### config.mk
export PLATFORM = asap7
export DESIGN_NAME = mem_access_ctrl
export DESIGN_NICKNAME = d
export VERILOG_FILES = /design/src/rtl/mem_access_ctrl_pkg.sv /design/src/rtl/mem_access_ctrl_load_align.sv /design/src/rtl/mem_access_ctrl.sv
export SDC_FILE = /design/constraint.sdc
export NUM_CORES = 1
export LEC_CHECK = 0
export ABC_CLOCK_PERIOD_IN_PS = 1065
export BUFFER_PORTS_ARGS = -buffer_cell BUFx3_ASAP7_75t_R
export CAP_MARGIN = 20
export CORE_UTILIZATION = 25
export CORNER = WC
export CTS_CLUSTER_DIAMETER = 10
export CTS_CLUSTER_SIZE = 14
export DETAILED_ROUTE_END_ITERATION = 10
export PLACE_DENSITY_LB_ADDON = 0.25
export SYNTH_ARGS = -nofsm -noshare
export SYNTH_HDL_FRONTEND = slang
export SYNTH_SLANG_ARGS = --single-unit
### constraint.sdc
# times in ps, capacitances in fF
create_clock -name clk -period 1065 [get_ports clk]
set_clock_uncertainty 5 [all_clocks]
set_input_delay 53.25 -clock clk [delete_from_list [all_inputs] [get_ports clk]]
set_output_delay 53.25 -clock clk [all_outputs]
set_load 2 [all_outputs]
### src/rtl/mem_access_ctrl_pkg.sv
// Shared encodings for the data-RAM access controller: instruction types,
// funct3 width codes and FSM states.
package mem_access_ctrl_pkg;

    localparam logic [4:0] LTYPE = 5'b00000;
    localparam logic [4:0] STYPE = 5'b01000;

    localparam logic [2:0] LB3  = 3'd0;
    localparam logic [2:0] LH3  = 3'd1;
    localparam logic [2:0] LW3  = 3'd2;
    localparam logic [2:0] LBU3 = 3'd4;
    localparam logic [2:0] LHU3 = 3'd5;

    localparam logic [2:0] SB3 = 3'd0;
    localparam logic [2:0] SH3 = 3'd1;
    localparam logic [2:0] SW3 = 3'd2;

    typedef enum logic [1:0] {
        ST_IDLE  = 2'd0,
        ST_ISSUE = 2'd1,
        ST_RDATA = 2'd2,
        ST_DONE  = 2'd3
    } state_e;

endpackage

### src/rtl/mem_access_ctrl_load_align.sv
// Load lane select and sign/zero extension; shared with the writeback path.
module mem_access_ctrl_load_align
    import mem_access_ctrl_pkg::*;
(
    input  logic [31:0] word_i,
    input  logic [1:0]  addr_lo_i,
    input  logic [2:0]  funct3_i,
    output logic [31:0] data_o
);

    logic [7:0]  byte_sel;
    logic [15:0] half_sel;

    // Halfwords look only at addr[1], so a misaligned addr[0] is ignored here.
    always_comb begin
        byte_sel = 8'(word_i >> {addr_lo_i, 3'b000});
        half_sel = addr_lo_i[1] ? word_i[31:16] : word_i[15:0];
        case (funct3_i)
            LB3:     data_o = {{24{byte_sel[7]}}, byte_sel};
            LBU3:    data_o = {24'd0, byte_sel};
            LH3:     data_o = {{16{half_sel[15]}}, half_sel};
            LHU3:    data_o = {16'd0, half_sel};
            LW3:     data_o = word_i;
            default: data_o = 32'd0;
        endcase
    end

endmodule

### src/rtl/mem_access_ctrl.sv
// Shares the single-port data RAM between the fetch and load/store requesters.
// Define MEM_MISALIGN_TRAP_EN to reject misaligned halfword/word accesses instead of aligning them.
module mem_access_ctrl
    import mem_access_ctrl_pkg::*;
#(
    parameter int unsigned ADDR_W       = 16,
    parameter int unsigned STARVE_LIMIT = 4
) (
    input  logic              clk,
    input  logic              reset,
    input  logic              if_req,
    input  logic [31:0]       if_addr,
    output logic              if_ack,
    output logic [31:0]       if_rdata,
    input  logic              d_req,
    input  logic [4:0]        d_itype,
    input  logic [2:0]        d_funct3,
    input  logic [31:0]       d_addr,
    input  logic [31:0]       d_wdata,
    output logic              d_ack,
    output logic [31:0]       d_rdata,
    output logic              d_err,
    output logic [ADDR_W-1:0] ram_addr,
    output logic [31:0]       ram_wdata,
    output logic [3:0]        ram_be,
    output logic              ram_we,
    output logic              ram_re,
    input  logic [31:0]       ram_rdata
);

    localparam int unsigned CNT_W = $clog2(STARVE_LIMIT + 1);

    state_e              state_q, state_d;
    logic [CNT_W-1:0]    cnt_q, cnt_d;
    logic                fetch_q, fetch_d;
    logic [2:0]          f3_q, f3_d;
    logic [1:0]          alo_q, alo_d;
    logic                if_ack_q, if_ack_d, d_ack_q, d_ack_d, d_err_q, d_err_d;
    logic [31:0]         if_rdata_q, if_rdata_d, d_rdata_q, d_rdata_d;
    logic [ADDR_W-1:0]   ram_addr_q, ram_addr_d;
    logic [31:0]         ram_wdata_q, ram_wdata_d;
    logic [3:0]          ram_be_q, ram_be_d;
    logic                ram_we_q, ram_we_d, ram_re_q, ram_re_d;

    logic                grant_if_c, d_ok_c, d_misal_c;
    logic [3:0]          d_be_c;
    logic [31:0]         d_wdata_c, load_data_c;
    logic                unused_addr_bits;

    assign unused_addr_bits = ^{if_addr[1:0], if_addr[31:ADDR_W+2], d_addr[31:ADDR_W+2]};

    // Data wins unless fetch has waited through STARVE_LIMIT data grants.
    assign grant_if_c = if_req && (!d_req || (cnt_q == CNT_W'(STARVE_LIMIT)));

    always_comb begin
        d_ok_c    = 1'b0;
        d_misal_c = 1'b0;
        if (d_itype == LTYPE) begin
            d_ok_c = d_funct3 inside {LB3, LH3, LW3, LBU3, LHU3};
        end else if (d_itype == STYPE) begin
            d_ok_c = d_funct3 inside {SB3, SH3, SW3};
        end
`ifdef MEM_MISALIGN_TRAP_EN
        case (d_funct3[1:0])
            2'd1:    d_misal_c = d_addr[0];
            2'd2:    d_misal_c = |d_addr[1:0];
            default: d_misal_c = 1'b0;
        endcase
`endif
        case (d_funct3[1:0])
            2'd0: begin
                d_be_c    = 4'b0001 << d_addr[1:0];
                d_wdata_c = {4{d_wdata[7:0]}};
            end
            2'd1: begin
                d_be_c    = d_addr[1] ? 4'b1100 : 4'b0011;
                d_wdata_c = {2{d_wdata[15:0]}};
            end
            default: begin
                d_be_c    = 4'b1111;
                d_wdata_c = d_wdata;
            end
        endcase
    end

    mem_access_ctrl_load_align u_load_align (
        .word_i    (ram_rdata),
        .addr_lo_i (alo_q),
        .funct3_i  (f3_q),
        .data_o    (load_data_c)
    );

    always_comb begin
        state_d     = state_q;
        cnt_d       = cnt_q;
        fetch_d     = fetch_q;
        f3_d        = f3_q;
        alo_d       = alo_q;
        if_ack_d    = 1'b0;
        d_ack_d     = 1'b0;
        d_err_d     = d_err_q;
        if_rdata_d  = if_rdata_q;
        d_rdata_d   = d_rdata_q;
        ram_addr_d  = ram_addr_q;
        ram_wdata_d = ram_wdata_q;
        ram_be_d    = ram_be_q;
        ram_we_d    = 1'b0;
        ram_re_d    = 1'b0;
        case (state_q)
            ST_IDLE: begin
                if (grant_if_c) begin
                    cnt_d      = '0;
                    fetch_d    = 1'b1;
                    ram_addr_d = if_addr[ADDR_W+1:2];
                    ram_be_d   = 4'b1111;
                    ram_re_d   = 1'b1;
                    state_d    = ST_ISSUE;
                end else if (d_req) begin
                    if (if_req) cnt_d = cnt_q + CNT_W'(1);
                    fetch_d = 1'b0;
                    f3_d    = d_funct3;
                    alo_d   = d_addr[1:0];
                    if (!d_ok_c || d_misal_c) begin
                        d_ack_d   = 1'b1;
                        d_err_d   = 1'b1;
                        d_rdata_d = 32'd0;
                        state_d   = ST_DONE;
                    end else begin
                        ram_addr_d = d_addr[ADDR_W+1:2];
                        ram_be_d   = d_be_c;
                        if (d_itype == STYPE) begin
                            ram_wdata_d = d_wdata_c;
                            ram_we_d    = 1'b1;
                        end else begin
                            ram_re_d = 1'b1;
                        end
                        state_d = ST_ISSUE;
                    end
                end
            end
            ST_ISSUE: begin
                if (ram_we_q) begin
                    d_ack_d   = 1'b1;
                    d_err_d   = 1'b0;
                    d_rdata_d = 32'd0;
                    state_d   = ST_DONE;
                end else begin
                    state_d = ST_RDATA;
                end
            end
            ST_RDATA: begin
                if (fetch_q) begin
                    if_ack_d   = 1'b1;
                    if_rdata_d = ram_rdata;
                end else begin
                    d_ack_d   = 1'b1;
                    d_err_d   = 1'b0;
                    d_rdata_d = load_data_c;
                end
                state_d = ST_DONE;
            end
            default: state_d = ST_IDLE;
        endcase
    end

    always_ff @(posedge clk or negedge reset) begin
        if (!reset) begin
            state_q     <= ST_IDLE;
            cnt_q       <= '0;
            fetch_q     <= 1'b0;
            f3_q        <= 3'd0;
            alo_q       <= 2'd0;
            if_ack_q    <= 1'b0;
            d_ack_q     <= 1'b0;
            d_err_q     <= 1'b0;
            if_rdata_q  <= 32'd0;
            d_rdata_q   <= 32'd0;
            ram_addr_q  <= '0;
            ram_wdata_q <= 32'd0;
            ram_be_q    <= 4'd0;
            ram_we_q    <= 1'b0;
            ram_re_q    <= 1'b0;
        end else begin
            state_q     <= state_d;
            cnt_q       <= cnt_d;
            fetch_q     <= fetch_d;
            f3_q        <= f3_d;
            alo_q       <= alo_d;
            if_ack_q    <= if_ack_d;
            d_ack_q     <= d_ack_d;
            d_err_q     <= d_err_d;
            if_rdata_q  <= if_rdata_d;
            d_rdata_q   <= d_rdata_d;
            ram_addr_q  <= ram_addr_d;
            ram_wdata_q <= ram_wdata_d;
            ram_be_q    <= ram_be_d;
            ram_we_q    <= ram_we_d;
            ram_re_q    <= ram_re_d;
        end
    end

    assign if_ack    = if_ack_q;
    assign if_rdata  = if_rdata_q;
    assign d_ack     = d_ack_q;
    assign d_rdata   = d_rdata_q;
    assign d_err     = d_err_q;
    assign ram_addr  = ram_addr_q;
    assign ram_wdata = ram_wdata_q;
    assign ram_be    = ram_be_q;
    assign ram_we    = ram_we_q;
    assign ram_re    = ram_re_q;

endmodule

==> Word-level counts from Yosys, hierarchy flattened <==
Cells that the tools add are included.
Widths: inputs -> output; s select.
{ "totals": {"register_bits": 132, "out_inout_bits": 121, "word_cells": 112} }
{ "op_classes": {"add_sub_neg": 1, "eq_ne": 19, "shift": 2, "muxes": 53, "n_bitwise": 1, "n_reduce_logical": 21} }
{ "ops": {"columns": ["cell", "count"], "rows": [
  ["$mux 32", 5],
  ["$pmux 32 s5", 1],
  ["$pmux 32 s3", 1],
  ["$mux 16", 4],
  ["$pmux 32 s2", 1],
  ["$shr 32x5->8", 1],
  ["$mux 1", 27],
  ["$mux 4", 4],
  ["$eq 3x3->1 const B", 5],
  ["$ne 2x2->1 const B", 5],
  ["$mux 3", 3],
  ["$reduce_and 3->1", 3],
  ["$pmux 4 s2", 1],
  ["$eq 3x1->1 const B", 2],
  ["$eq 3x2->1 const B", 2],
  ["$logic_not 3->1", 2],
  ["$mux 2", 3],
  ["$pmux 1 s3", 2],
  ["$pmux 2 s3", 1],
  ["$reduce_and 6->1", 1],
  ["$reduce_bool 2->1", 3],
  ["$reduce_bool 3->1", 2],
  ["$eq 5x4->1 const B", 1],
  ["$logic_not 5->1", 1],
  ["other kinds (13)", 16]
]} }

==> Longest topological paths before layout <==
Gate-level depths: netlist of the first run.
{ "depth": {"depth_word": 8, "mapped_depth": 8, "depth_no_buf": 6} }

==> Modules after synthesis <==
A second synthesis of the first run with hierarchy kept.
{ "hier_totals": {"hier_cells": 855, "area_unflattened_um2": 117.267} }
{ "by_module_without_submodules": {"columns": ["module", "instances", "cells_per_inst", "area_per_inst_um2", "seq_area_each_um2"], "rows": [
  ["mem_access_ctrl", 1, 743, 104.378, 50.039],
  ["mem_access_ctrl_load_align", 1, 112, 12.889, 0.000]
]} }

==> Least setup slack after synthesis of the first run <==
Ideal clock, no wire load.
{ "synth_timing": {"path_type": "register to register", "from": "register cnt_q[1]", "to": "register ram_wdata_q[10] (netlist: ram_wdata[10])", "t_arrival_ps": 421.9, "required_ps": 1025.9, "path_slack_ps": 604.0, "path_stages_with_launch": 9, "cell_sequence": "DFFASRHQNx1 > AND2x2 > AO32x1 > BUFx2 > OR4x2 > INVx4 > BUFx12f > BUFx12f > OA21x2"} }
{ "synth_between": {"elab_chain_len": 5} }
{ "synth_rtl": {"columns": ["element", "line", "text"], "rows": [
  ["start: declaration", "mem_access_ctrl.sv:34", "logic [CNT_W-1:0] cnt_q, cnt_d;"],
  ["start signal: assignment", "mem_access_ctrl.sv:185", "cnt_q <= cnt_d;"],
  ["$eq 3x3->1", "mem_access_ctrl.sv:53", "assign grant_if_c = if_req && (!d_req || (cnt_q == CNT_W'(STARVE_LIMIT)));"],
  ["$logic_or 1x1->1", "mem_access_ctrl.sv:53", null],
  ["$logic_and 1x1->1", "mem_access_ctrl.sv:53", null],
  ["$not 1->1 (no line)", null, null],
  ["$reduce_and 5->1 (no line)", null, null],
  ["end signal: assignment", "mem_access_ctrl.sv:195", "ram_wdata_q <= ram_wdata_d;"],
  ["end: declaration", "mem_access_ctrl.sv:41", "logic [31:0] ram_wdata_q, ram_wdata_d;"]
]} }
Every way passes these cells.
A chain may end at the register's enable or synchronous reset.

==> Worst setup path after layout of the first run <==
{ "layout_timing": {"from": "register cnt_q[1]", "to": "register ram_addr_q[10] (netlist: ram_addr[10])"} }
{ "layout_between": {"elab_chain_len": 5} }
{ "layout_rtl": {"columns": ["element", "line", "text"], "rows": [
  ["$eq 3x3->1 *", "mem_access_ctrl.sv:53", null],
  ["$logic_or 1x1->1 *", "mem_access_ctrl.sv:53", null],
  ["$logic_and 1x1->1 *", "mem_access_ctrl.sv:53", null],
  ["$reduce_bool 2->1 (no line)", null, null],
  ["$reduce_and 3->1 (no line)", null, null],
  ["end signal: assignment", "mem_access_ctrl.sv:194", "ram_addr_q <= ram_addr_d;"],
  ["end: declaration", "mem_access_ctrl.sv:40", "logic [ADDR_W-1:0] ram_addr_q, ram_addr_d;"]
]} }
Mark *: on every way between the ends. The rest lies on a longest branch, timed or not.

==> results of run 1 <==
## layer usage
| metal | wire, um | GRT usage | part of all wire | vias up |
|---|---|---|---|---|
| M7 | 0 | 0 | 0 | - |
| M6 | 0 | 0 | 0 | 0 |
| M5 | 109 | 0.0205 | 0.036 | 0 |
| M4 | 353 | 0.0378 | 0.12 | 104 |
| M3 | 1390 | 0.144 | 0.46 | 548 |
| M2 | 1170 | 0.170 | 0.39 | 4945 |
| M1 | - | - | - | 3399 |
## final cells by class
class	count	area share
Clock buffer	22	0.0285
Sequential cell	132	0.335
Tie cell	132	0.0387
Timing Repair Buffer	462	0.250
Multi-Input combinational cell	390	0.266
Inverter	161	0.0475
Clock inverter	10	0.00557
Tap cell	146	0.0285
## through the flow
step / hold WS, ps / utilization / power, mW / setup slack [ps] / cells
floorplan: 20.0 / - / 0.335 / 604 / 858
global placement: 75.9 / 0.324 / 0.411 / 467 / 1199
detailed placement: 76.5 / 0.324 / 0.412 / 470 / 1199
CTS: 0.112 / 0.376 / 0.550 / 421 / 1439
global route: 0.276 / 0.379 / 0.570 / 406 / 1455
finish: 7.50 / 0.379 / 0.547 / 423 / 1455
## worst paths after layout
check                                   start       endpoint  depth (start not counted)  slack [ps]
worst max-delay path                 cnt_q[1]   ram_addr[10]                          8         423
min in group asynchronous               reset   if_rdata[28]                          5          24
max in group asynchronous               reset   ram_wdata[6]                          5         942
worst min register to register  ram_wdata[30]  ram_wdata[30]                          1          78
worst min-delay path                d_addr[1]       alo_q[1]                          4           8
worst max register to register       cnt_q[1]   ram_addr[10]                          8         423
## power groups by stage
| stage | clock network [mW] | registers (mW) | logic, mW |
|---|---|---|---|
| floorplan | 0 | 0.179 | 0.157 |
| global route | 0.125 | 0.185 | 0.261 |
| CTS | 0.121 | 0.182 | 0.247 |
| finish | 0.118 | 0.182 | 0.246 |
| detailed placement | 0 | 0.184 | 0.228 |
| global placement | 0 | 0.184 | 0.228 |
## flip-flops by register name, indices dropped and copies added (netlist names)
signal,count
ram_be,4
cnt_q,3
ram_addr,16
state_q,2
ram_re,1
f3_q,3
ram_wdata,32
fetch_q,1
if_rdata,32
d_err,1
ram_we,1
alo_q,2
d_rdata,32
d_ack,1
if_ack,1
## logic make-up (layout without fill, tap and decap cells)
| family | after synthesis | in the layout | synth area share |
|---|---|---|---|
| AO/OA/AOI/OAI | 228 | 228 | 0.251 |
| flip-flops | 132 | 132 | 0.498 |
| AND/OR/NAND/NOR | 161 | 161 | 0.142 |
| other | 1 | 132 | 0.000435 |
| XOR/XNOR | 1 | 1 | 0.00160 |
| buffers and inverters | 204 | 655 | 0.107 |
## layout by cell type (no fill, tap or decap), types with 3 or more instances in the layout
master       netlist  final
AND2x2            24     24
AND3x1            21     21
AND4x1             3      3
AO21x1            71     71
AO221x1           29     29
AO22x1            13     13
AO32x1             9      8
AOI21x1           34     34
BUFx10             0     20
BUFx2             37    230
BUFx3              2    230
DFFASRHQNx1      132    132
INVx1            160    160
INVx3              0      6
INVx4              1      3
NAND2x1           48     48
NOR2x1            40     40
OA211x2           35     35
OA21x2            33     33
OR2x2              8      8
OR3x1             11     11
OR4x1              4      4
TIEHIx1            1    132
## repair_timing
| item | CTS | global route |
|---|---|---|
| hold buffers | 208 | 16 |
| setup buffers | 0 | 0 |
| hold endpoints to repair | 178 | 20 |
## critical path: cells and delay by family, from the launching register on
| family | cells | cell delay (ps) |
|---|---|---|
| flip-flops | 1 | 120 |
| AND/OR/NAND/NOR | 1 | 50 |
| AO/OA/AOI/OAI | 4 | 257 |
| buffers and inverters | 3 | 169 |
==> out/metrics.cfg, run 1 <==
[die]
design.die.area_sq_um=486
row_count=73
initial_core_util=0.255
io_pins=261
die_h_um=22.1
die_w_um=22.1
core_sq_um=394

[grt]
grt_pass1_wl_um=4560
grt_pass1_vias=8416
grt_overflow=0
grt_usage=0.0756
grt_max_degree=66

[sta]
rsz0062_at_grt=no
fin_crit_sh=0.603
fmax_mhz=1560
hold_violations=0
setup_viol=0
setup-tns-final_ps=0
drv_slew=0
period_needed_ps=642
worst_pin_slew_ps=270
relSlewSlack=0.158

[synth]
ys_seq_area_frac=0.498
synth_top_flop_cell=DFFASRHQNx1
postSynthAreaPerCell_sq_um=0.138
yosysMostFrequentCell=INVx1
yosys.area.top_type=DFFASRHQNx1
syn_inst=727
synth_area_sq_um=101
yosysTopAreaCellShare=0.498
synthTopCellsByCount=INVx1, DFFASRHQNx1, AO21x1, NAND2x1, NOR2x1
ys_types=31
synthTopCellsByArea=DFFASRHQNx1, INVx1, AO21x1
ys_ff_latch=132
synthArstFlopShare=1.00
yosysWarnings=1

[route]
avgRoutedWirePerCell_um=2.08
post_drt_via_cell_ratio=6.18
drc=0
drt_iter0_drc=199
vias=8996
routed_wl_um=3030
ant_nets=0
dr.pass1.iters=4

[clocking]
clkLatencyLatePin_ps=126
cts.sinks=132
clk_path_buf_depth=2
htreeDepth=4
clk_pin_slew_ps=23
cts_buffers=17
cts_tree=done
cts_root_buffer=BUFx4

[critical_path]
critPathMaxStageDelay_ps=120
crit_required_ps=1153
critPathLaunchType=flop
critPathKind=flop to flop
critPathCaptureType=flop
arrival_ps=730
path_cells=AND2x2 -> AO32x2 -> BUFx2 -> OA21x2 -> OA211x2 -> BUFx2 -> AOI21x1 -> BUFx2
slowest_stage=DFFASRHQNx1
cp_common_cell=BUFx2
crit_fanout=40

[finish]
nets=1436
register_area_sq_um=50.0
n_antenna_cell=0
fin_area_sq_um=149
drive_gt1_frac=0.458
multiInputGateArea_sq_um=39.7
areaGrowthSynthToFinish_pct=48.4
fillers=1983

[placed_design]
place_hpwl_um=2050
placed_cell_area_sq_um=128
gp_congestion=0.551
port_buffers=230

[pwr]
power_frac_seq=0.333
p_leak_nw=1660
powerDensity_nw_per_um2=3660
ir_worst_vdd_mv=1.05
comb_power_share=0.451
p_int_mw=0.350
swShare=0.357
p_clk_frac=0.216
p_sw_mw=0.195

[run_status]
outcome=finished, final reports clean

[hold_path]
worstHoldPathType=primary input to flop

[run]
maxCapViolations=0

Note: power is estimated with default switching activity, not from simulation.
==> run 2, diff against run 1 <==
- ABC_CLOCK_PERIOD_IN_PS: 1065 -> 650
- clock period: 1065 -> 650 ps (I/O delays scaled with it)
==> run 2 against run 1 <==
Compared with the run above:
- register-to-register slack got worse by 340 ps
- global-route usage rose by 0.11 points
- clock power rose by 69%
- critical path depth did not move
- total power rose by 71%
==> out/metrics.cfg, run 2 (synthesis results as in run 1) <==
[clocking]
clkLatencyLatePin_ps=126
cts_buffers=17
clk_pin_slew_ps=23
cts_tree=done
post-cts-setup-buffers=0
clk_path_buf_depth=2
htreeDepth=4
cts_root_buffer=BUFx4
cts-hold-fix-buffers=249
cts.sinks=132

[placed_design]
port_buffers=230
place_hpwl_um=2060
gp_congestion=0.547

[critical_path]
critPathLaunchType=flop
critPathCaptureType=flop
path_cells=AND2x2 -> AO32x2 -> BUFx2 -> NOR2x1 -> OA211x2 -> BUFx2 -> AOI21x1 -> BUFx2
rrSetupSlack_ps=79
cp_common_cell=BUFx2
critPathMaxStageDelay_ps=122
critPathKind=flop to flop
crit_fanout=35
slowest_stage=BUFx2
arrival_ps=660
crit_required_ps=739

[grt]
grt_pass1_wl_um=4650
grt_max_degree=82
grt_pass1_vias=8623
grt_usage=0.0767
grt_overflow=0

[die]
io_pins=261
initial_core_util=0.255
row_count=73
design.die.area_sq_um=486
core_sq_um=394
die_w_um=22.1
die_h_um=22.1

[route]
wl_m3_um=1460
post_drt_via_cell_ratio=6.10
dr.pass1.iters=4
vias=9382
wl_m2_um=1190
ant_nets=0
drt_iter0_drc=191
routed_wl_um=3110
drc=0
dr_wl_m4_um=354
avgRoutedWirePerCell_um=2.02

[finish]
areaGrowthSynthToFinish_pct=54.9
register_area_sq_um=50.0
fin_util=0.395
final_cell_mix=BUFx2, BUFx3, INVx1
multiInputGateArea_sq_um=39.7
drive_gt1_frac=0.490
final_common_cell=BUFx2
n_antenna_cell=0
fillers=2005
nets=1518

[sta]
setup_viol=0
drv_slew=0
rsz0062_at_grt=no
period_needed_ps=571
fmax_mhz=1750
setup-tns-final_ps=0
worst_pin_slew_ps=235
relSlewSlack=0.266
fin_crit_sh=0.879
hold_violations=0

[hold_path]
worstHoldPathType=primary input to flop

[run]
maxCapViolations=0

[pwr]
ir_worst_vdd_mv=1.86
p_leak_nw=1760
powerDensity_nw_per_um2=6000

[run_status]
outcome=finished, final reports clean

-- run 2: routing by layer --
| layer | track usage | vias to the layer above | share of wire |
|---|---|---|---|
| M7 | 0 | - | 0 |
| M6 | 0 | 0 | 0 |
| M5 | 0.0190 | 2 | 0.033 |
| M4 | 0.0390 | 122 | 0.11 |
| M3 | 0.149 | 603 | 0.47 |
| M2 | 0.169 | 5092 | 0.38 |
| M1 | - | 3563 | - |
-- run 2: final timing paths --
check                         startpoint             to  depth (start not counted)
max                             cnt_q[1]      ram_be[1]                          8
min                           if_addr[4]    ram_addr[2]                          6
max reg2reg                     cnt_q[1]      ram_be[1]                          8
min reg2reg                ram_wdata[31]  ram_wdata[31]                          1
max in group asynchronous          reset   ram_wdata[8]                          6
min in group asynchronous          reset       cnt_q[1]                          6
-- run 2: layout make-up --
class,instances,share of cell area
Sequential cell,132,0.321
Multi-Input combinational cell,390,0.255
Tie cell,132,0.0371
Timing Repair Buffer,544,0.278
Clock buffer,23,0.0289
Tap cell,146,0.0273
Clock inverter,9,0.00627
Inverter,161,0.0455
-- run 2: worst max-delay path, delay by kind of cell (launching register included) --
| family | cells | cell delay, ps |
|---|---|---|
| flops | 1 | 111 |
| compound gates | 3 | 140 |
| simple gates | 2 | 91 |
| buf+inv | 3 | 187 |
-- run 2: where the power goes --
group / switching (mW) / total (mW) / internal, mW
logic: 0.205 / 0.440 / 0.233
clock network: 0.0818 / 0.199 / 0.117
registers: 0.0416 / 0.296 / 0.254
-- run 2: stage by stage --
step	cell area (sq um)	hold slack (ps)	total power [mW]	cells	setup slack, ps
finish	156	7.94	0.934	1537	78.9
detailed placement	128	64.0	0.677	1203	134
CTS	152	-50.1	0.936	1484	75.9
global route	156	0.308	0.975	1537	54.2
floorplan	106	-0.748	0.549	858	189
global placement	128	63.6	0.675	1203	141
